$ cat src/rtl/seq_arith_pkg.sv
// seq_arith_pkg: shared definitions for the sequential arithmetic unit.
//   - op code values sampled on seq_arith_unit.op
//   - controller state type
//   - exec_single(): result of every single-cycle op, evaluated at up to
//     MAX_W bits and masked to the active width w
package seq_arith_pkg;

  localparam int unsigned MAX_W = 64;

  localparam logic [3:0] PASSB = 4'd0;
  localparam logic [3:0] AND   = 4'd1;
  localparam logic [3:0] OR    = 4'd2;
  localparam logic [3:0] NOTB  = 4'd3;
  localparam logic [3:0] SHL   = 4'd4;
  localparam logic [3:0] SHR   = 4'd5;
  localparam logic [3:0] ADD   = 4'd6;
  localparam logic [3:0] SUB   = 4'd7;
  localparam logic [3:0] MUL   = 4'd8;
  localparam logic [3:0] CMP   = 4'd9;
  localparam logic [3:0] DIV   = 4'd10;

  typedef enum logic [1:0] {
    S_IDLE,
    S_EXEC,
    S_ITER,
    S_FIN
  } state_t;

  typedef struct packed {
    logic [MAX_W-1:0] res;
    logic             cout;
  } exec_t;

  // Operands arrive zero-extended to MAX_W; bit w of the MAX_W+1 bit
  // add/sub result is therefore the carry/borrow out of a w-bit operation.
  function automatic exec_t exec_single(
    input logic [3:0]       op,
    input logic [MAX_W-1:0] a,
    input logic [MAX_W-1:0] b,
    input logic             cin,
    input logic [6:0]       w
  );
    exec_t            r;
    logic [MAX_W-1:0] mask;
    logic [MAX_W:0]   wide;
    logic             msb;
    // 1<<64 wraps to 0 in MAX_W bits, so w=64 yields an all-ones mask.
    mask = (MAX_W'(1) << w) - MAX_W'(1);
    wide = '0;
    msb  = b[6'(w - 7'd1)];
    r    = '0;
    case (op)
      PASSB: r.res = b;
      AND:   r.res = a & b;
      OR:    r.res = a | b;
      NOTB:  r.res = ~b & mask;
      SHL: begin
        r.res  = (b << 1) & mask;
        r.cout = msb;
      end
      SHR: begin
        r.res  = (b >> 1) | (MAX_W'(msb) << (w - 7'd1));
        r.cout = b[0];
      end
      ADD: begin
        wide   = {1'b0, a} + {1'b0, b} + {{MAX_W{1'b0}}, cin};
        r.res  = wide[MAX_W-1:0] & mask;
        r.cout = wide[w];
      end
      SUB: begin
        wide   = {1'b0, a} - {1'b0, b} - {{MAX_W{1'b0}}, cin};
        r.res  = wide[MAX_W-1:0] & mask;
        r.cout = wide[w];
      end
      CMP: begin
        r.res  = a;
        r.cout = (a > b);
      end
      default: r = '0;
    endcase
    return r;
  endfunction

endpackage

$ cat src/rtl/seq_arith_iter.sv
// seq_arith_iter: shared shift datapath for MUL and DIV.
//   clk, rst_n   clock, async active-low reset
//   load_i       load acc={0,A}, operand=B, latch mode
//   step_i       perform one iteration
//   div_mode_i   0: shift-add multiply, 1: restoring divide
//   a_i, b_i     operands (sampled on load_i)
//   acc_o        2W accumulator: MUL {hi,lo}; DIV {remainder,quotient}
module seq_arith_iter #(
  parameter int unsigned WIDTH = 16
) (
  input  logic               clk,
  input  logic               rst_n,
  input  logic               load_i,
  input  logic               step_i,
  input  logic               div_mode_i,
  input  logic [WIDTH-1:0]   a_i,
  input  logic [WIDTH-1:0]   b_i,
  output logic [2*WIDTH-1:0] acc_o
);

  logic [2*WIDTH-1:0] acc_q, acc_d;
  logic [WIDTH-1:0]   opnd_q, opnd_d;
  logic               div_q, div_d;
  logic [WIDTH:0]     sum;
  logic [WIDTH:0]     part;

  always_comb begin
    acc_d  = acc_q;
    opnd_d = opnd_q;
    div_d  = div_q;
    sum    = '0;
    part   = '0;
    if (load_i) begin
      acc_d  = {{WIDTH{1'b0}}, a_i};
      opnd_d = b_i;
      div_d  = div_mode_i;
    end else if (step_i) begin
      if (!div_q) begin
        // Add multiplicand into the high half when the current multiplier
        // bit is set, then shift the whole accumulator right.
        sum   = {1'b0, acc_q[2*WIDTH-1:WIDTH]} + (acc_q[0] ? {1'b0, opnd_q} : '0);
        acc_d = {sum, acc_q[WIDTH-1:1]};
      end else begin
        // Shifted partial remainder needs W+1 bits; sum[WIDTH] is the borrow.
        part = acc_q[2*WIDTH-1:WIDTH-1];
        sum  = part - {1'b0, opnd_q};
        if (!sum[WIDTH]) begin
          acc_d = {sum[WIDTH-1:0], acc_q[WIDTH-2:0], 1'b1};
        end else begin
          acc_d = {part[WIDTH-1:0], acc_q[WIDTH-2:0], 1'b0};
        end
      end
    end
  end

  always_ff @(posedge clk or negedge rst_n) begin
    if (!rst_n) begin
      acc_q  <= '0;
      opnd_q <= '0;
      div_q  <= 1'b0;
    end else begin
      acc_q  <= acc_d;
      opnd_q <= opnd_d;
      div_q  <= div_d;
    end
  end

  assign acc_o = acc_q;

endmodule

$ cat src/rtl/seq_arith_unit.sv
// seq_arith_unit: multi-cycle ALU with start/busy/done handshake.
//   clk, rst_n     clock, async active-low reset
//   start          launch request, accepted only in IDLE
//   op, A, B, cin  operation and operands, sampled with start
//   aluout         result / low product word / quotient
//   aux_out        high product word / remainder / A on divide-by-zero
//   zout, cout     zero and carry/borrow/compare/overflow flags
//   dz_err         divide-by-zero flag
//   busy           operation in progress (EXEC/ITER)
//   done           one-cycle pulse in FIN; outputs valid from this cycle
module seq_arith_unit
  import seq_arith_pkg::*;
#(
  parameter int unsigned WIDTH = 16,
  parameter int unsigned CNT_W = $clog2(WIDTH) + 1
) (
  input  logic             clk,
  input  logic             rst_n,
  input  logic             start,
  input  logic [3:0]       op,
  input  logic [WIDTH-1:0] A,
  input  logic [WIDTH-1:0] B,
  input  logic             cin,
  output logic [WIDTH-1:0] aluout,
  output logic [WIDTH-1:0] aux_out,
  output logic             zout,
  output logic             cout,
  output logic             dz_err,
  output logic             busy,
  output logic             done
);

  state_t             state_q, state_d;
  logic [3:0]         op_q, op_d;
  logic [WIDTH-1:0]   a_q, a_d;
  logic [WIDTH-1:0]   b_q, b_d;
  logic               cin_q, cin_d;
  logic [CNT_W-1:0]   cnt_q, cnt_d;
  logic [WIDTH-1:0]   aluout_q, aluout_d;
  logic [WIDTH-1:0]   aux_q, aux_d;
  logic               zout_q, zout_d;
  logic               cout_q, cout_d;
  logic               dz_q, dz_d;
  logic               iter_load, iter_step;
  logic [2*WIDTH-1:0] acc;
  exec_t              ex;

  seq_arith_iter #(
    .WIDTH(WIDTH)
  ) u_iter (
    .clk       (clk),
    .rst_n     (rst_n),
    .load_i    (iter_load),
    .step_i    (iter_step),
    .div_mode_i(op == DIV),
    .a_i       (A),
    .b_i       (B),
    .acc_o     (acc)
  );

  always_comb begin
    state_d   = state_q;
    op_d      = op_q;
    a_d       = a_q;
    b_d       = b_q;
    cin_d     = cin_q;
    cnt_d     = cnt_q;
    aluout_d  = aluout_q;
    aux_d     = aux_q;
    zout_d    = zout_q;
    cout_d    = cout_q;
    dz_d      = dz_q;
    iter_load = 1'b0;
    iter_step = 1'b0;
    ex        = exec_single(op_q, MAX_W'(a_q), MAX_W'(b_q), cin_q, 7'(WIDTH));

    case (state_q)
      S_IDLE: begin
        if (start) begin
          op_d  = op;
          a_d   = A;
          b_d   = B;
          cin_d = cin;
          if (op == MUL || (op == DIV && B != '0)) begin
            state_d   = S_ITER;
            cnt_d     = CNT_W'(WIDTH);
            iter_load = 1'b1;
          end else begin
            // Divide-by-zero takes the EXEC slot so its latency matches
            // the single-cycle ops.
            state_d = S_EXEC;
          end
        end
      end
      S_EXEC: begin
        if (op_q == DIV) begin
          aluout_d = '1;
          aux_d    = a_q;
          cout_d   = 1'b0;
          zout_d   = 1'b0;
          dz_d     = 1'b1;
        end else begin
          aluout_d = ex.res[WIDTH-1:0];
          aux_d    = '0;
          cout_d   = ex.cout;
          zout_d   = (op_q == CMP) ? (a_q == b_q) : (ex.res == '0);
          dz_d     = 1'b0;
        end
        state_d = S_FIN;
      end
      S_ITER: begin
        if (cnt_q != '0) begin
          iter_step = 1'b1;
          cnt_d     = cnt_q - CNT_W'(1);
        end else begin
          aluout_d = acc[WIDTH-1:0];
          aux_d    = acc[2*WIDTH-1:WIDTH];
          cout_d   = (op_q == MUL) ? (acc[2*WIDTH-1:WIDTH] != '0) : 1'b0;
          zout_d   = (acc == '0);
          dz_d     = 1'b0;
          state_d  = S_FIN;
        end
      end
      S_FIN: state_d = S_IDLE;
      default: state_d = S_IDLE;
    endcase
  end

  always_ff @(posedge clk or negedge rst_n) begin
    if (!rst_n) begin
      state_q  <= S_IDLE;
      op_q     <= '0;
      a_q      <= '0;
      b_q      <= '0;
      cin_q    <= 1'b0;
      cnt_q    <= '0;
      aluout_q <= '0;
      aux_q    <= '0;
      zout_q   <= 1'b0;
      cout_q   <= 1'b0;
      dz_q     <= 1'b0;
    end else begin
      state_q  <= state_d;
      op_q     <= op_d;
      a_q      <= a_d;
      b_q      <= b_d;
      cin_q    <= cin_d;
      cnt_q    <= cnt_d;
      aluout_q <= aluout_d;
      aux_q    <= aux_d;
      zout_q   <= zout_d;
      cout_q   <= cout_d;
      dz_q     <= dz_d;
    end
  end

  assign aluout  = aluout_q;
  assign aux_out = aux_q;
  assign zout    = zout_q;
  assign cout    = cout_q;
  assign dz_err  = dz_q;
  assign busy    = (state_q == S_EXEC) || (state_q == S_ITER);
  assign done    = (state_q == S_FIN);

endmodule
$ cat config.mk
export PLATFORM = asap7
export DESIGN_NAME = seq_arith_unit
export DESIGN_NICKNAME = d
export VERILOG_FILES = /design/src/rtl/seq_arith_pkg.sv /design/src/rtl/seq_arith_iter.sv /design/src/rtl/seq_arith_unit.sv
export SDC_FILE = /design/constraint.sdc
export NUM_CORES = 1
export LEC_CHECK = 0
export BUFFER_PORTS_ARGS = -buffer_cell BUFx2_ASAP7_75t_R
export CORE_ASPECT_RATIO = 0.5
export CORE_MARGIN = 1.2
export CORE_UTILIZATION = 40
export CORNER = TC
export DETAILED_ROUTE_END_ITERATION = 7
export SETUP_SLACK_MARGIN = 5.0
export SLEW_MARGIN = 20
export SYNTH_ARGS = -nofsm -noshare
export SYNTH_HDL_FRONTEND = slang
export SYNTH_HIERARCHICAL = 1
export SYNTH_MINIMUM_KEEP_SIZE = 0
export SYNTH_SLANG_ARGS = --single-unit
export TNS_END_PERCENT = 1
$ cat constraint.sdc
# times in ps, capacitances in fF
create_clock -name clk -period 670 [get_ports clk]
set_clock_uncertainty 15 [all_clocks]
set_input_delay 67 -clock clk [delete_from_list [all_inputs] [get_ports clk]]
set_output_delay 67 -clock clk [all_outputs]
set_load 2 [all_outputs]
$ cat asap7_excerpts/config.mk
# Excerpt of asap7/config.mk
# A value set with ?= is a default, which the design's own settings replace.
export DONT_USE_CELLS          = *x1p*_ASAP7* *xp*_ASAP7*
export DONT_USE_CELLS          += SDF* ICG*
export IO_PLACER_H             ?= M4
export IO_PLACER_V             ?= M5
export MIN_ROUTING_LAYER       ?= M2
export MIN_CLK_ROUTING_LAYER   ?= M4
export MAX_ROUTING_LAYER       ?= M7
$ cat asap7_excerpts/tech.lef
# Excerpt of asap7/lef/asap7_tech_1x_201209.lef
LAYER M2
  TYPE ROUTING ;
  DIRECTION HORIZONTAL ;
  WIDTH 0.018 ;
  PITCH 0.045 0.036 ;
END M2
LAYER M3
  TYPE ROUTING ;
  DIRECTION VERTICAL ;
  PITCH 0.036 ;
  WIDTH 0.018 ;
END M3
LAYER M4
  TYPE ROUTING ;
  DIRECTION HORIZONTAL ;
  PITCH 0.048 ;
  WIDTH 0.024 ;
END M4
LAYER M5
  TYPE ROUTING ;
  DIRECTION VERTICAL ;
  PITCH 0.048 ;
  WIDTH 0.024 ;
END M5
LAYER M6
  TYPE ROUTING ;
  DIRECTION HORIZONTAL ;
  PITCH 0.064 ;
  WIDTH 0.032 ;
END M6
LAYER M7
  TYPE ROUTING ;
  DIRECTION VERTICAL ;
  PITCH 0.064 ;
  WIDTH 0.032 ;
  TYPE ROUTING ;
  DIRECTION VERTICAL ;
END M7
# Excerpt of asap7/lef/asap7sc7p5t_28_R_1x_220121a.lef
SITE asap7sc7p5t
  CLASS CORE ;
  SIZE 0.054 BY 0.270 ;
END asap7sc7p5t
$ cat asap7_excerpts/setRC.tcl
# Excerpt of asap7/setRC.tcl
# Resistance in kohm and capacitance in fF, per um of wire. Final timing uses extracted values instead.
set_layer_rc -layer M2 -resistance 4.62311E-02 -capacitance 1.84542E-01
set_layer_rc -layer M3 -resistance 3.63251E-02 -capacitance 1.53955E-01
set_layer_rc -layer M4 -resistance 2.03083E-02 -capacitance 1.89434E-01
set_layer_rc -layer M5 -resistance 1.93005E-02 -capacitance 1.71593E-01
set_layer_rc -layer M6 -resistance 1.18619E-02 -capacitance 1.76146E-01
set_layer_rc -layer M7 -resistance 1.25311E-02 -capacitance 1.47030E-01
set_wire_rc -signal -resistance 3.23151E-02 -capacitance 1.73323E-01
set_wire_rc -clock -resistance 5.13971E-02 -capacitance 1.44549E-01
$ cat asap7_excerpts/cells.lib
/* Parts of the Liberty data used for synthesis and timing (excerpt, values as in the source).
   Cells: for some kinds of gate, the type with the most instances after synthesis of the first run.
   It also covers part of the worst setup path after layout of the first run. Delay tables are given
   for some arcs of that path, cut to the rows and columns near its slews and loads. Of an arc's
   conditions, only those that set its delay on the path are kept. The other tables are samples, cut
   to their first index points. All files have the units and conditions of the first. Everything
   else is left out. */
/* asap7/lib/NLDM/asap7sc7p5t_AO_RVT_TT_nldm_211120.lib.gz */
library (asap7sc7p5t_AO_RVT_TT_nldm_211120) {
  delay_model : table_lookup;
  capacitive_load_unit (1,ff);
  leakage_power_unit : "1pW";
  time_unit : "1ps";
  voltage_unit : "1V";
  nom_temperature : 25;
  nom_voltage : 0.7;
  operating_conditions (PVT_0P7V_25C) {
    process : 1;
    temperature : 25;
    voltage : 0.7;
  }
  cell (AO21x1_ASAP7_75t_R) {
    area : 0.08748;
    leakage_power () {
      value : 121.333;
    }
    pin (Y) {
      direction : output;
      function : "(A1 * A2) + (B)";
    }
    pin (A1) {
      direction : input;
      capacitance : 0.556025;
    }
    pin (A2) {
      direction : input;
      capacitance : 0.57002;
    }
    pin (B) {
      direction : input;
      capacitance : 0.570737;
    }
  }
}
/* asap7/lib/NLDM/asap7sc7p5t_INVBUF_RVT_TT_nldm_220122.lib.gz */
library (asap7sc7p5t_INVBUF_RVT_TT_nldm_211120) {
  lu_table_template (delay_template_7x7_x1) {
    variable_1 : input_net_transition;
    variable_2 : total_output_net_capacitance;
  }
  cell (INVx1_ASAP7_75t_R) {
    area : 0.04374;
    leakage_power () {
      value : 51.1588;
    }
    pin (Y) {
      direction : output;
      function : "!A";
      timing () {
        related_pin : "A";
        timing_sense : negative_unate;
        timing_type : combinational;
        cell_rise (delay_template_7x7_x1) {
          index_1 ("20, 40, 80");
          index_2 ("1.44, 2.88, 5.76");
          values ( \
            "15.2686, 21.1646, 32.4575", \
            "20.6986, 28.2361, 39.9619", \
            "28.1233, 38.7407, 54.3196" \
          );
        }
      }
    }
    pin (A) {
      direction : input;
      capacitance : 0.619928;
    }
  }
}
/* asap7/lib/NLDM/asap7sc7p5t_OA_RVT_TT_nldm_211120.lib.gz */
library (asap7sc7p5t_OA_RVT_TT_nldm_211120) {
  lu_table_template (delay_template_7x7_x1) {
    variable_1 : input_net_transition;
    variable_2 : total_output_net_capacitance;
  }
  cell (OAI21x1_ASAP7_75t_R) {
    area : 0.11664;
    pin (Y) {
      direction : output;
      function : "(!A1 * !A2) + (!B)";
      timing () {
        related_pin : "B";
        timing_sense : negative_unate;
        timing_type : combinational;
        when : "(!A1 * A2)";
        cell_rise (delay_template_7x7_x1) {
          index_1 ("10, 20");
          index_2 ("0.72, 1.44");
          values ( \
            "7.60253, 9.22537", \
            "10.0604, 12.2765" \
          );
        }
      }
    }
    pin (A1) {
      direction : input;
      capacitance : 1.1124;
    }
    pin (A2) {
      direction : input;
      capacitance : 0.952497;
    }
    pin (B) {
      direction : input;
      capacitance : 1.25069;
    }
  }
}
/* asap7/lib/NLDM/asap7sc7p5t_SEQ_RVT_TT_nldm_220123.lib */
library (asap7sc7p5t_SEQ_RVT_TT_nldm_220123) {
  power_lut_template (passive_power_template_7x1) {
    variable_1 : input_transition_time;
  }
  cell (DFFASRHQNx1_ASAP7_75t_R) {
    area : 0.37908;
    leakage_power () {
      value : 288.555;
    }
    pin (QN) {
      direction : output;
      function : "IQN";
    }
    pin (CLK) {
      direction : input;
      capacitance : 0.462899;
      internal_power () {
        when : "(!D * !RESETN * !SETN * !QN)";
        rise_power (passive_power_template_7x1) {
          index_1 ("5, 10");
          values ( \
            "0.267014, 0.264108" \
          );
        }
      }
    }
    pin (D) {
      direction : input;
      capacitance : 0.561679;
    }
    pin (RESETN) {
      direction : input;
      capacitance : 0.73979;
    }
    pin (SETN) {
      direction : input;
      capacitance : 1.07945;
    }
    ff (IQN,IQNN) {
      clear : "!SETN";
      clocked_on : "CLK";
      next_state : "!D";
      preset : "!RESETN";
    }
  }
}
/* asap7/lib/NLDM/asap7sc7p5t_SIMPLE_RVT_TT_nldm_211120.lib.gz */
library (asap7sc7p5t_SIMPLE_RVT_TT_nldm_211120) {
  lu_table_template (delay_template_7x7_x1) {
    variable_1 : input_net_transition;
    variable_2 : total_output_net_capacitance;
  }
  power_lut_template (power_template_7x7_x1) {
    variable_1 : input_transition_time;
    variable_2 : total_output_net_capacitance;
  }
  cell (MAJx2_ASAP7_75t_R) {
    area : 0.13122;
    pin (Y) {
      direction : output;
      function : "(A * B) + (A * C) + (B * C)";
      timing () {
        related_pin : "B";
        timing_sense : positive_unate;
        timing_type : combinational;
        when : "(!A * C)";
        cell_rise (delay_template_7x7_x1) {
          index_1 ("40, 80, 160");
          index_2 ("1.44, 2.88");
          values ( \
            "34.8552, 38.5022", \
            "42.9026, 46.7365", \
            "54.1386, 58.1311" \
          );
        }
      }
    }
    pin (A) {
      direction : input;
      capacitance : 0.597618;
    }
    pin (B) {
      direction : input;
      capacitance : 1.12771;
    }
    pin (C) {
      direction : input;
      capacitance : 0.95901;
    }
  }
  cell (NOR2x1_ASAP7_75t_R) {
    area : 0.08748;
    leakage_power () {
      value : 82.0628;
    }
    pin (Y) {
      direction : output;
      function : "(!A * !B)";
    }
    pin (A) {
      direction : input;
      capacitance : 1.00136;
    }
    pin (B) {
      direction : input;
      capacitance : 1.01718;
    }
  }
  cell (OR2x2_ASAP7_75t_R) {
    area : 0.08748;
    pin (Y) {
      direction : output;
      function : "(A) + (B)";
      timing () {
        related_pin : "B";
        timing_sense : positive_unate;
        timing_type : combinational;
        cell_fall (delay_template_7x7_x1) {
          index_1 ("40, 80, 160");
          index_2 ("1.44, 2.88, 5.76");
          values ( \
            "33.2661, 36.7419, 42.4701", \
            "41.655, 45.286, 51.1951", \
            "53.1033, 57.0376, 63.2255" \
          );
        }
      }
    }
    pin (A) {
      direction : input;
      capacitance : 0.506717;
    }
    pin (B) {
      direction : input;
      capacitance : 0.520764;
    }
  }
  cell (XNOR2x2_ASAP7_75t_R) {
    area : 0.16038;
    leakage_power () {
      value : 236.537;
    }
    pin (Y) {
      direction : output;
      function : "(A * B) + (!A * !B)";
      internal_power () {
        related_pin : "B";
        when : "!A";
        rise_power (power_template_7x7_x1) {
          index_1 ("5, 10, 20");
          index_2 ("1.44, 2.88, 5.76");
          values ( \
            "0.489691, 0.497529, 0.505231", \
            "0.485732, 0.493245, 0.500665", \
            "0.479902, 0.487415, 0.495257" \
          );
        }
      }
    }
    pin (A) {
      direction : input;
      capacitance : 0.972655;
    }
    pin (B) {
      direction : input;
      capacitance : 0.940348;
    }
  }
}
* Word-level counts from Yosys, hierarchy flattened
Cells that the tools add are included.
Word-level totals: bits in registers 128, input port bits 40, output and inout port bits 37, logic and storage cells 100
Cells by class: $add $sub $neg 7, $lt $le $gt $ge 1, eq/ne operators 20, mux-type cells 37, bitwise operators 4, reduce and logical (&&, ||, !) cells 17
Operators by type and width (count):
- $pmux W16 S9 | 1
- $mux W32 | 4
- $mux W16 | 5
- $logic_not A64 Y1 | 1
- $pmux W16 S2 | 2
- $logic_not A32 Y1 | 1
- $reduce_bool A16 Y1 | 2
- $eq A4 B4 Y1 const B | 5
- $add A16 B16 Y17 | 1
- $add A16 B17 Y17 | 1
- $add A17 B1 Y17 | 1
- $sub A16 B16 Y17 | 1
- $sub A17 B16 Y17 | 1
- $sub A17 B2 Y17 | 1
- $and A16 B16 Y16 | 1
- $eq A16 B16 Y1 | 1
- $eq A4 B3 Y1 const B | 4
- $gt A16 B16 Y1 | 1
- $not A16 Y16 | 1
- $or A15 B16 Y16 | 1
- $or A16 B16 Y16 | 1
- $mux W5 | 3
- $mux W1 | 13
- $pmux W5 S2 | 1
- 18 further kinds | 32

* Longest topological paths before layout
Gate-level depths: netlist of the first run.
depth after elaboration 7, gate-level depth with buffers 14

* Hierarchy
Netlist of the first run, hierarchy kept.
By module, submodules not included:
- seq_arith_unit | instances 1, cells an instance 902, area each 111.231 um^2, seq. area each 29.947 um^2
- seq_arith_iter | instances 1, cells an instance 590, area each 76.385 um^2, seq. area each 18.575 um^2

* Worst setup path before layout of the first run
Ideal clock, no wire load.
path type reg-to-reg, start point register u_iter.acc_q[0] (netlist: u_iter/acc_o[0]), end point register u_iter.acc_q[31] (netlist: u_iter/acc_o[31]), setup time 8.5 ps, arrival time 547.8 ps, setup slack 98.7 ps, cell stages (with the launch flop) 15, buffers on the path 4, cell sequence DFFASRHQNx1 BUFx3 BUFx2 BUFx2 BUFx2 OR3x1 FAx1 AO21x1 AOI22x1 AO32x1 AOI211x1 OA211x2 OR4x1 AO32x1 AO222x2
Between the ends: longest elaborated chain between the ends 5
RTL lines:
- from (decl) | line seq_arith_iter.sv:21 | logic [2*WIDTH-1:0] acc_q, acc_d;
- from (signal assigned) | line seq_arith_iter.sv:58 | acc_q <= '0;
- from (signal assigned) | line seq_arith_iter.sv:62 | acc_q <= acc_d;
- $mux W16 | line seq_arith_iter.sv:41 | sum = {1'b0, acc_q[2*WIDTH-1:WIDTH]} + (acc_q[0] ? {1'b0, opnd_q} : '0);
- $add A16 B17 Y17 | line seq_arith_iter.sv:41
- $mux W32 | line seq_arith_iter.sv:38 | if (!div_q) begin
- $mux W32 | line seq_arith_iter.sv:37 | end else if (step_i) begin
- $mux W32 | line seq_arith_iter.sv:33 | if (load_i) begin
Every way passes these cells. The select of a mux whose other input is x is not followed. A chain may end at the register's enable or synchronous reset.

* Worst setup path after layout of the first run
start point register a_q[0], end point register aluout_q[10] (netlist: aluout[10])
Between the ends: longest elaborated chain between the ends 5
RTL lines:
- from (decl) | line seq_arith_unit.sv:35 | logic [WIDTH-1:0] a_q, a_d;
- from (signal assigned) | line seq_arith_unit.sv:133 | a_q <= '0;
- from (signal assigned) | line seq_arith_unit.sv:145 | a_q <= a_d;
- $sub A16 B16 Y17 / $add A16 B16 Y17 (equally long branches) | line seq_arith_pkg.sv:71, seq_arith_pkg.sv:66
- $sub A17 B2 Y17 / $add A17 B1 Y17 (equally long branches) | line seq_arith_pkg.sv:71, seq_arith_pkg.sv:66
- $pmux W16 S9 (*) | line seq_arith_pkg.sv:52 | case (op)
- $mux W16 (*) | line seq_arith_unit.sv:96 | if (op_q == DIV) begin
- $pmux W16 S2 (*) | line seq_arith_unit.sv:77 | case (state_q)
- to (signal assigned) | line seq_arith_unit.sv:149 | aluout_q <= aluout_d;
- to (decl) | line seq_arith_unit.sv:39 | logic [WIDTH-1:0] aluout_q, aluout_d;
Mark *: on every way between the ends. The rest lies on a longest branch, timed or not.

* Use of the excerpt's cells after synthesis of the first run
Instances and area:
- INVx1 | count 141, total area 6.167 um^2
- AO21x1 | count 134, total area 11.722 um^2
- DFFASRHQNx1 | count 128, total area 48.522 um^2
- NOR2x1 | count 97, total area 8.486 um^2
- XNOR2x2 | count 93, total area 14.915 um^2
- OR2x2 | count 41, total area 3.587 um^2
- MAJx2 | count 35, total area 4.593 um^2
- OAI21x1 | count 30, total area 3.499 um^2
- types not in the excerpt (50) | count 793, total area 86.124 um^2
- total | count 1492, total area 187.615 um^2

* Slew, load and delay along the final worst setup path of the first run
Extracted parasitics: loads include the wires, and delays are computed at the effective capacitance, not at the whole load.
Launch: path type reg-to-reg, launch clock arrival 79.1 ps
Arc by arc:
- DFFASRHQNx1 | arc CLK to QN, edge in and out rise to fall, wire delay to the input 0.0 ps, input transition 13.9 ps, fanout 11, output load 8.83 fF, cell delay 94.7 ps
- INVx1 | arc A to Y, edge in and out fall to rise, wire delay to the input 0.6 ps, input transition 79.8 ps, fanout 2, output load 2.24 fF, cell delay 33.9 ps
- MAJx2 | arc B to Y, edge in and out rise to rise, wire delay to the input 0.1 ps, input transition 40.1 ps, fanout 2, output load 2.59 fF, cell delay 37.7 ps
- FAx1 | arc CI to CON, edge in and out rise to fall, wire delay to the input 0.2 ps, input transition 19.6 ps, fanout 4, output load 2.91 fF, cell delay 31.6 ps
- OR2x2 | arc B to Y, edge in and out fall to fall, wire delay to the input 0.3 ps, input transition 70.3 ps, fanout 2, output load 1.14 fF, cell delay 38.9 ps
- OA211x2 | arc B to Y, edge in and out fall to fall, wire delay to the input 0.1 ps, input transition 12.4 ps, fanout 2, output load 1.66 fF, cell delay 38.2 ps
- AO221x1 | arc C to Y, edge in and out fall to fall, wire delay to the input 0.1 ps, input transition 16.1 ps, fanout 2, output load 1.65 fF, cell delay 36.5 ps
- AOI21x1 | arc A2 to Y, edge in and out fall to rise, wire delay to the input 0.1 ps, input transition 18.7 ps, fanout 3, output load 2.35 fF, cell delay 20.3 ps
- OA21x2 | arc A1 to Y, edge in and out rise to rise, wire delay to the input 0.3 ps, input transition 28.1 ps, fanout 2, output load 1.89 fF, cell delay 29.2 ps
- AO21x1 | arc A2 to Y, edge in and out rise to rise, wire delay to the input 0.2 ps, input transition 14.6 ps, fanout 2, output load 2.14 fF, cell delay 25.8 ps
- XNOR2x2 | arc B to Y, edge in and out rise to fall, wire delay to the input 0.2 ps, input transition 23.8 ps, fanout 1, output load 0.69 fF, cell delay 37.1 ps
- OA211x2 | arc A2 to Y, edge in and out fall to fall, wire delay to the input 0.1 ps, input transition 9.3 ps, fanout 2, output load 1.74 fF, cell delay 33.4 ps
- AO221x1 | arc B2 to Y, edge in and out fall to fall, wire delay to the input 0.3 ps, input transition 16.9 ps, fanout 1, output load 1.28 fF, cell delay 33.5 ps
- OAI21x1 | arc B to Y, edge in and out fall to rise, wire delay to the input 0.1 ps, input transition 17.2 ps, fanout 1, output load 0.60 fF, cell delay 9.0 ps
End of the path: arrival time 581.7 ps, data required time 707.7 ps, setup slack 126.0 ps

==> key figures, run 1 <==
Run status
  • Status: finished clean

Worst setup path
  • Delay of the slowest critical-path stage: 95 ps
  • CP top delay family: compound AO/OA/AOI/OAI gates
  • Setup CP Type: flop to flop
  • Critical path, cell by cell: INVx1, MAJx2, FAx1, OR2x2, OA211x2, AO221x1, AOI21x1, OA21x2, AO21x1, XNOR2x2, OA211x2, AO221x1, OAI21x1
  • Worst Reg-to-Reg Cells: 13
  • Buf/Inv on CP: 1
  • R2r startpoint: a_q[0]
  • R2R Setup Slk: 126 ps
  • CP endpoint kind: flop
  • R2R Path End: aluout[10]
  • CP max FO: 11
  • Crit path DAT: 582 ps
  • CP required: 708 ps
  • Slowest stage cell on the critical path: DFFASRHQNx1
  • CP startpoint kind: flop

Hold path
  • Hold depth: 2
  • Hold path start: A[6]
  • Min-delay worst type: primary input to flop
  • End of the worst hold path: a_q[6]

Synth
  • Mean post-synth cell area: 0.126 um2
  • Netlist cell types: 58
  • #FFs+latches synth: 128
  • Register area share after synthesis: 25.9%
  • Simple-Gate Fraction of Synth Area: 22.5%
  • Post-synthesis xor/xnor area fraction: 9.70%
  • Area share of fa/ha/maj cells after synthesis: 3.04%
  • Synthesis Warnings: 33
  • Compound-Gate Fraction of Synth Area: 29.6%
  • Largest family of logic cells by synthesized area: compound AO/OA/AOI/OAI gates
  • Post-Synthesis Cells: 1492
  • Cell Area, Synth: 188 um2

Clocking
  • Clk sinks: 128
  • Clock Latency Late Sink: 80 ps
  • Worst-path clk slew: 14 ps
  • Num CTS Buffers: 17
  • Post-CTS Setup Bufs: 0
  • CTS resizes: 0
  • Buffer type at the clock tree root: BUFx8
  • Htree depth: 4
  • # hold bufs at CTS: 15
  • Clk buf depth: 2
  • TritonCTS clock tree: done

Routing
  • Via-to-Cell Ratio: 8.50
  • WL per Instance: 2.91 um
  • TritonRoute pass-1 iters: 4
  • DRT antenna net count: 0
  • Initial drt markers: 422
  • Vias: 15200
  • Routed Wire Length: 5200 um
  • # DRC: 0

Placement
  • Hpwl dp: 3890 um
  • Number of port buffers: 76
  • GP Congestion: 0.601
  • Dpl cell area: 194 um2

STA
  • Final setup fails: 0
  • Post-layout min period: 544 ps
  • Fmax: 1840 MHz
  • Final Hold Viols: 0
  • RSZ-0062 raised after global routing: no
  • Pins Over Slew Limit: 0
  • Setup TNS: 0 ps
  • Hold Worst Slack: 1.57 ps
  • Slew @ Worst Pin: 212 ps
  • Slew HR: 33.6%
  • Final clock period utilization by the worst path: 81.2%

Cells and area
  • Reg area: 48.5 um2
  • Area grow syn2layout: 8.49%
  • Finished layout cell area: 204 um2
  • Share of cells above drive strength 1: 38.8%
  • Area of the multi-input gates: 122 um2
  • Nets: 1681
  • Util after Layout: 44.0%
  • Fill count: 2456
  • ANT cells: 0

Die
  • Starting density of the core: 40.6%
  • Ports: 77
  • Row cnt: 56
  • Core area: 462 um2
  • Die height: 17.7 um
  • Die Wd: 33.0 um
  • Die area: 585 um2

Global route
  • GRT overflow: 0
  • Number of global-route vias before repair: 12900
  • First-pass GRT wire length: 7670 um
  • Largest net degree at the start of global routing: 94
  • GRT Total Usage: 10.4%

Flow run
  • MaxCap Viol Count: 0
## state kept, by name, indices dropped and copies added (netlist names), 2 cells and up
name	cells
a_q	16
cnt_q	5
state_q	2
b_q	16
aux_out	16
u_iter/opnd_q	16
op_q	4
aluout	16
u_iter/acc_o	32
## Yosys cell counts, drive strengths merged
cell type	n	area [um2]
AO21	137	12.0
NAND3	4	0.642
AOI211	5	0.875
OA22	14	2.04
BUF	121	10.3
OA31	4	0.875
AO33	2	0.292
XOR2	15	2.41
AO222	9	1.57
AND2	77	6.91
AO32	13	1.53
NOR2	97	8.49
AND3	32	2.80
OAI22	8	1.17
AO211	2	0.467
AO221	37	5.42
NOR3	3	0.612
OA222	8	1.40
AO22	13	1.71
OA221	3	0.700
TIEHI	2	0.0875
OR4	25	2.57
DFFASRHQN	128	48.5
AND4	14	1.43
OR5	11	1.28
MAJ	37	4.88
OR2	41	3.59
NAND2	80	7.06
OR3	66	5.77
AOI221	3	0.612
AOI22	3	0.437
AOI21	24	2.80
AO31	4	0.933
OA21	71	7.25
XNOR2	98	15.8
OAI21	30	3.50
INV	153	7.09
FA	4	0.816
AND5	9	1.05
OA211	85	9.91
## kinds of logic (layout without fill, tap and decap cells)
kind of cell / count (synthesis) / after routing
buffers and inverters: 274 / 305
other: 2 / 128
adder cells (fa/ha/maj): 41 / 41
flip-flops: 128 / 128
AND/OR/NAND/NOR: 459 / 459
XOR/XNOR: 113 / 113
AO/OA/AOI/OAI: 475 / 475
## worst max-delay path by stage
stage	startpoint	end	cells after the start
2_1_floorplan	u_iter/acc_o[0]	u_iter/acc_o[31]	14
3_3_place_gp	a_q[0]	aluout[10]	13
3_5_place_dp	a_q[0]	aluout[10]	13
4_1_cts	a_q[0]	aluout[10]	13
5_1_grt	a_q[0]	aluout[10]	13
6_report	a_q[0]	aluout[10]	13
## worst register-to-register path: cells and delay by family, from the launching register on
kind | cells | stage delay, ps
flops | 1 | 95
simple gates | 1 | 39
xor+xnor | 1 | 37
compound gates | 8 | 227
buf+inv | 1 | 35
fa+ha+maj | 2 | 70
## routing by layer
layer,wire [um],GRT usage (%),share of wire [%],up-vias
M1,-,-,-,5417
M2,2090,26.3,40,8696
M3,2520,20.4,48,994
M4,478,1.89,9.2,108
M5,114,1.92,2.2,0
M6,0,0,0,0
M7,0,0,0,-
## metrics by stage
stage / instances / setup WS (ps)
after detailed placement: 1729 / 131
after global routing: 1790 / 111
after global placement: 1729 / 134
final: 1790 / 126
after CTS: 1775 / 128
after floorplan: 1618 / 98.7
## layout by cell type, fill, tap and decap left out, types with 15 or more instances in the layout
cell and count:
INVx1 140, MAJx2 35, OAI21x1 30, BUFx16f 16, AND2x2 74, NAND2x1 79
DFFASRHQNx1 128, AO21x1 134, AO221x1 35, AOI21x1 24, AND3x1 32, OR2x2 41
OR4x1 24, OA21x2 71, TIEHIx1 128, XNOR2x2 93, OA211x2 85, NOR2x1 97
OR3x1 66, XOR2x2 15, BUFx2 104
## area by class of cell
cell class	instances	share of cell area, %
clock buffer	20	2.89
multi-input combinational	1088	59.7
sequential	128	23.8
clock inverter	11	0.573
timing repair buffer	121	4.69
tie	128	2.75
inverter	153	3.49
tap	141	2.02
Power of run 1 is left out: the tool's default activity adds up to more than one toggle a clock period on the data nets, which glitch-free logic cannot reach.
==> run 2: changes to the inputs <==
- clock period: 670 -> 540 ps (I/O delays scaled with it)
==> key figures, run 2 (synthesized netlist as in run 1, its figures left out) <==
Routing
  • WL per Instance: 2.85 um (-1.8%)
  • DRT antenna net count: 0 (unchanged)
  • Vias: 15600 (+2.4%)
  • # DRC: 0 (unchanged)
  • TritonRoute pass-1 iters: 4 (unchanged)
  • Via-to-Cell Ratio: 8.31 (-2.3%)
  • Routed Wire Length: 5360 um (+3.0%)
  • Initial drt markers: 452 (+7.1%)

Clocking
  • Clk buf depth: 2 (unchanged)
  • Buffer type at the clock tree root: BUFx8
  • Clock Latency Late Sink: 88 ps (+8 ps)
  • Clk sinks: 128 (unchanged)
  • Worst-path clk slew: 13 ps (about the same)
  • Post-CTS Setup Bufs: 0 (unchanged)
  • Num CTS Buffers: 17 (unchanged)
  • # hold bufs at CTS: 53 (+38)
  • TritonCTS clock tree: done
  • CTS resizes: 0 (unchanged)
  • Htree depth: 4 (unchanged)

Hold path
  • Hold depth: 3 (+1)
  • Min-delay worst type: primary input to flop
  • Hold path start: A[0]
  • End of the worst hold path: a_q[0]

Worst setup path
  • Crit path DAT: 539 ps (-43 ps)
  • CP startpoint kind: flop
  • R2r startpoint: cin_q
  • Worst Reg-to-Reg Cells: 12 (-1)
  • R2R Setup Slk: 46 ps (-80 ps)
  • Setup CP Type: flop to flop
  • CP max FO: 7 (-4)
  • CP required: 585 ps (-123 ps)
  • CP endpoint kind: flop
  • R2R Path End: aluout[10]

Power
  • Leakage power: 154 nW
  • Worst VDD drop: 4460 uV
  • Pwr/cell area: 19100 nW/um2

Global route
  • Largest net degree at the start of global routing: 75 (-20%)
  • GRT overflow: 0 (unchanged)
  • First-pass GRT wire length: 7810 um (+1.9%)
  • Number of global-route vias before repair: 13200 (+2.3%)
  • GRT Total Usage: 10.7% (+0.30 points)

Die
  • Starting density of the core: 40.6% (unchanged)
  • Die Wd: 33.0 um (unchanged)
  • Die height: 17.7 um (unchanged)
  • Row cnt: 56 (unchanged)
  • Ports: 77 (unchanged)
  • Die area: 585 um2 (unchanged)
  • Core area: 462 um2 (unchanged)

Cells and area
  • Fill count: 2381 (-3.1%)
  • Area grow syn2layout: 12.1%
  • Most common cell after layout, fill and taps aside: BUFx2
  • Util after Layout: 45.5% (+1.5 points)
  • Share of cells above drive strength 1: 41.8% (+3.0 points)
  • Nets: 1767 (+5.1%)
  • Most frequent cells in the layout: 143 x BUFx2, 140 x INVx1, 134 x AO21x1, 128 x DFFASRHQNx1, 128 x TIEHIx1
  • Max reg flops: 32 (unchanged)
  • ANT cells: 0 (unchanged)

Run status
  • Failing checks: hold timing
  • Status: finished with violations

STA
  • Fmax: 2030 MHz (+10%)
  • Setup TNS: 0 ps (unchanged)
  • Slew @ Worst Pin: 200 ps (-12.4 ps)
  • Final WS setup: 46.2 ps (-79.8 ps)
  • Pins Over Slew Limit: 0 (unchanged)
  • Final Hold Viols: 2 (+2)
  • Hold Worst Slack: -0.501 ps (-2.07 ps)
  • RSZ-0062 raised after global routing: no
  • Slew HR: 37.5% (+3.9 points)
  • Post-layout min period: 494 ps (-50.2 ps)
  • Final clock period utilization by the worst path: 91.4% (+10 points)
  • Final setup fails: 0 (unchanged)

Placement
  • Number of port buffers: 76 (unchanged)
  • Pre-CTS WS: 47.7 ps (-83.2 ps)
  • Hpwl dp: 4060 um (+4.5%)
  • GP Congestion: 0.592 (-1.5%)

Flow run
  • MaxCap Viol Count: 0 (unchanged)
[run 2: changes by cell type in the layout (fill, tap and decap cells not counted), sizes merged]
cell,delta
BUF,+88
INV,-2
[run 2: stage by stage]
| stage | cells | total power, W | hold slack (ps) | cell area, um2 |
|---|---|---|---|---|
| floorplan | 1618 | 0.00325 | 17.8 | 193 |
| global placement | 1778 | 0.00359 | 42.2 | 198 |
| detailed placement | 1778 | 0.00359 | 42.2 | 198 |
| CTS | 1862 | 0.00400 | 0.0927 | 209 |
| global route | 1876 | 0.00415 | 0.0256 | 210 |
| finish | 1876 | 0.00402 | -0.501 | 210 |
[run 2: area by class of cell]
class                           count  area [um2]  share of cell area (%)
Clock buffer                       22        6.14                    2.92
Tap cell                          141        4.11                    1.96
Multi-Input combinational cell   1088         122                    57.8
Sequential cell                   128        48.5                    23.1
Timing Repair Buffer              207        16.1                    7.66
Tie cell                          128        5.60                    2.66
Clock inverter                      9        1.09                   0.520
Inverter                          153        7.10                    3.38
[run 2: how the worst max path moves through the flow]
| stage | endpoint | cells past startpoint | start | slack [ps] |
|---|---|---|---|---|
| 3_5_place_dp | aluout[10] | 12 | cin_q | 48 |
| 6_report | aluout[10] | 12 | cin_q | 46 |
| 4_1_cts | aluout[10] | 12 | cin_q | 47 |
| 3_3_place_gp | aluout[10] | 12 | cin_q | 52 |
| 2_1_floorplan | u_iter/acc_o[31] | 14 | u_iter/acc_o[0] | 6 |
| 5_1_grt | aluout[10] | 12 | cin_q | 31 |
[run 2: per-layer routing]
layer / up-vias / wire (um) / part of all wire (%) / GRT usage, %
M1: 5590 / - / - / -
M2: 8856 / 2130 / 40 / 26.8
M3: 1013 / 2600 / 49 / 21.2
M4: 123 / 490 / 9.2 / 1.55
M5: 0 / 132 / 2.5 / 2.34
M6: 0 / 0 / 0 / 0
M7: - / 0 / 0 / 0
[run 2: worst max-delay path: stages (launching register included)]
cell	delay, ps
DFFASRHQNx1	81
MAJx2	38
FAx1	32
OR2x2	36
OA211x2	38
AO221x1	37
AOI21x1	21
OA21x2	29
AO21x1	25
XNOR2x2	37
OA211x2	34
AO221x1	34
OAI21x1	9
[run 2: power breakdown]
part,internal (W),switching [W]
clock network,0.000248,0.000147
logic,0.00150,0.00143
registers,0.000482,0.000218
total,0.00222,0.00180
Note: power is estimated with default switching activity, not from simulation.
==> run 3: changes to the inputs <==
- ABC_AREA: not set -> 1
- CAP_MARGIN: not set -> 20
==> key figures, run 3 <==
Run status
  • Status: finished clean

Synth
  • Cell Area, Synth: 200 um2 (+6.5%)
  • Synth async-reset ratio: 100% (unchanged)
  • Netlist cell types: 43 (-26%)
  • Mean post-synth cell area: 0.116 um2 (-7.8%)
  • Biggest area contributors in the synthesized netlist: DFFASRHQNx1 24%, NOR2x1 12%, NAND2x1 9.3%
  • #FFs+latches synth: 128 (unchanged)
  • Post-Synthesis Cells: 1725 (+16%)
  • Main synth FF type: DFFASRHQNx1
  • Top cells by instance count after synthesis: 265 x NOR2x1, 222 x INVx1, 213 x NAND2x1
  • Synthesis Warnings: 33 (unchanged)
  • Count leader, synth: NOR2x1
  • Register area share after synthesis: 24.3% (-1.6 points)
  • Post-synth top area share: 24.3% (-1.6 points)
  • Leading area contributor after synthesis: DFFASRHQNx1

Routing
  • TritonRoute pass-1 iters: 4 (unchanged)
  • DRT antenna net count: 0 (unchanged)
  • M4 routed WL: 492 um (+0.41%)
  • WL per Instance: 2.54 um (-11%)
  • WL M3: 2540 um (-2.2%)
  • # DRC: 0 (unchanged)
  • Vias: 15800 (+1.5%)
  • Routed Wire Length: 5320 um (-0.69%)
  • Initial drt markers: 286 (-37%)
  • Wl on M2: 2170 um (+1.8%)
  • Via-to-Cell Ratio: 7.56 (-9.0%)

Clocking
  • Clk sinks: 128 (unchanged)
  • Clk buf depth: 2 (unchanged)
  • Buffer type at the clock tree root: BUFx8
  • TritonCTS clock tree: done
  • Clock Latency Late Sink: 80 ps (-8 ps)
  • Post-CTS Setup Bufs: 0 (unchanged)
  • Htree depth: 4 (unchanged)
  • Worst-path clk slew: 13 ps (about the same)
  • Num CTS Buffers: 17 (unchanged)

Cells and area
  • Max reg flops: 32 (unchanged)
  • Fill count: 2612 (+9.7%)
  • Nets: 1980 (+12%)
  • Share of cells above drive strength 1: 22.1% (-20 points)
  • Area grow syn2layout: 10.4%
  • Most frequent cells in the layout: 265 x NOR2x1, 222 x INVx1, 213 x NAND2x1, 144 x AO21x1, 134 x BUFx2
  • Most common cell after layout, fill and taps aside: NOR2x1
  • ANT cells: 0 (unchanged)
  • Finished Layout Cells: 2092 (+12%)

Flow run
  • MaxCap Viol Count: 0 (unchanged)

STA
  • Fmax: 2070 MHz (+2.4%)
  • Slew HR: 27.6% (-9.9 points)
  • Final Hold Viols: 0 (-2)
  • Pins Over Slew Limit: 0 (unchanged)
  • Hold Worst Slack: 2.19 ps (+2.70 ps)
  • Final setup fails: 0 (unchanged)
  • Final clock period utilization by the worst path: 89.3% (-2.2 points)
  • RSZ-0062 raised after global routing: no
  • Slew @ Worst Pin: 232 ps (+31.7 ps)
  • Setup TNS: 0 ps (unchanged)
  • Post-layout min period: 482 ps (-11.7 ps)

Die
  • Core area: 485 um2 (+5.0%)
  • Starting density of the core: 41.2% (+0.59 points)
  • Die height: 18.2 um (+2.8%)
  • Die area: 619 um2 (+5.9%)
  • Ports: 77 (unchanged)
  • Row cnt: 57 (+1.8%)
  • Die Wd: 34.0 um (+3.0%)

Worst setup path
  • R2R Setup Slk: 58 ps (+12 ps)
  • Buf/Inv on CP: 2 (+2)
  • CP startpoint kind: flop
  • Slowest stage cell on the critical path: DFFASRHQNx1
  • CP max FO: 11 (+4)
  • Setup CP Type: flop to flop
  • CP required: 596 ps (+10 ps)
  • CP top delay family: simple AND/OR/NAND/NOR gates
  • Worst Reg-to-Reg Cells: 16 (+4)
  • CP endpoint kind: flop
  • Crit path DAT: 538 ps (about the same)
  • Critical path depth in cells: 16 (+4)
  • Critical path, cell by cell: NOR2x1, INVx1, NOR2x1, INVx1, OAI21x1, NOR2x1, NAND2x1, NOR2x1, NAND2x1, NOR3x1, NAND3x1, NOR3x1, NAND3x1, OAI21x1, NAND2x1, AOI21x1
  • CP endpoint: zout
  • Delay of the slowest critical-path stage: 89 ps (+8 ps)
  • Critical Path Start: op_q[1]
  • R2R Path End: zout
  • CP dominant cell by count: NOR2x1
  • R2r startpoint: op_q[1]

Global route
  • GRT Total Usage: 10.3% (-0.42 points)
  • Grt M4 use: 2.21% (+0.65 points)
  • First-pass GRT wire length: 7870 um (+0.72%)
  • M3 GRT Util: 20.5% (-0.76 points)
  • M2 Usage GRT: 25.4% (-1.4 points)
  • Largest net degree at the start of global routing: 76 (+1.3%)
  • GRT overflow: 0 (unchanged)
  • GRT busiest layer: M2
  • Number of global-route vias before repair: 13800 (+4.7%)

Hold path
  • Min-delay worst type: primary input to flop

Placement
  • Number of port buffers: 76 (unchanged)
  • GP Congestion: 0.615 (+4.0%)
  • Hpwl dp: 4240 um (+4.4%)
  • Dpl cells: 2001 (+13%)
[run 3: changes by cell type after synthesis, sizes merged, moves of 78 or more]
cell,previous run,this run
XNOR2,98,14
OAI21,30,123
NOR2,97,275
NAND2,80,220
INV,153,246
OA211,85,7
AOI21,24,104
[run 3: worst min-delay path by stage]
stage                          start           endpoint  slack [ps]  depth (start not counted)
after floorplan                rst_n             a_q[0]          18                          0
after detailed placement  aluout[14]         aluout[14]          43                          1
final                          B[13]            b_q[13]           2                          3
after CTS                      B[10]  u_iter/opnd_q[10]         0.2                          3
after global routing            A[1]             a_q[1]         0.5                          3
after global placement    aluout[11]         aluout[11]          42                          1
[run 3: worst register-to-register path, stage by stage, from the launching register on]
cell and delay [ps]:
DFFASRHQNx1 89, NOR2x1 40, INVx1 28, NOR2x1 61, INVx1 38, OAI21x1 20
NOR2x1 17, NAND2x1 19, NOR2x1 16, NAND2x1 16, NOR3x1 18, NAND3x1 19
NOR3x1 19, NAND3x1 18, OAI21x1 13, NAND2x1 17, AOI21x1 11
[run 3: cells by family (layout without fill, tap and decap cells)]
logic type               Yosys count  count (layout)  share of synthesized area, %
AO/OA/AOI/OAI                    505             505                          28.0
XOR/XNOR                          70              70                          5.65
adder cells (fa/ha/maj)           12              12                         0.934
buffers and inverters            340             438                          9.96
flip-flops                       128             128                          24.3
other                              2             128                        0.0438
AND/OR/NAND/NOR                  668             668                          31.2
[run 3: final cells by class]
type | count | area [um2] | area share, %
multi-input combinational | 1255 | 131 | 59.6
sequential | 128 | 48.5 | 22.0
timing repair buffer | 160 | 12.3 | 5.57
inverter | 246 | 11.2 | 5.07
clock buffer | 24 | 6.71 | 3.04
tie | 128 | 5.60 | 2.54
tap | 143 | 4.17 | 1.89
clock inverter | 8 | 0.758 | 0.344
[run 3: repair_timing]
action	in CTS	in global routing
hold endpoints to repair	91	1
gates resized for setup	0	0
hold buffers	58	1
[run 3: through the flow]
step / util [%] / instance area, um2 / setup slack [ps]
finish: 45.5 / 221 / 57.9
global route: 45.5 / 221 / 42.1
CTS: 45.4 / 221 / 64.0
detailed placement: 43.0 / 209 / 64.1
global placement: 43.0 / 209 / 69.5
floorplan: - / 205 / 96.9
[run 3: metal layers]
| layer | part of all wire, % | up-vias |
|---|---|---|
| M1 | - | 5904 |
| M2 | 41 | 8830 |
| M3 | 48 | 968 |
| M4 | 9.3 | 117 |
| M5 | 2.1 | 0 |
| M6 | 0 | 0 |
| M7 | 0 | - |
Power of run 3 is left out for the same reason.
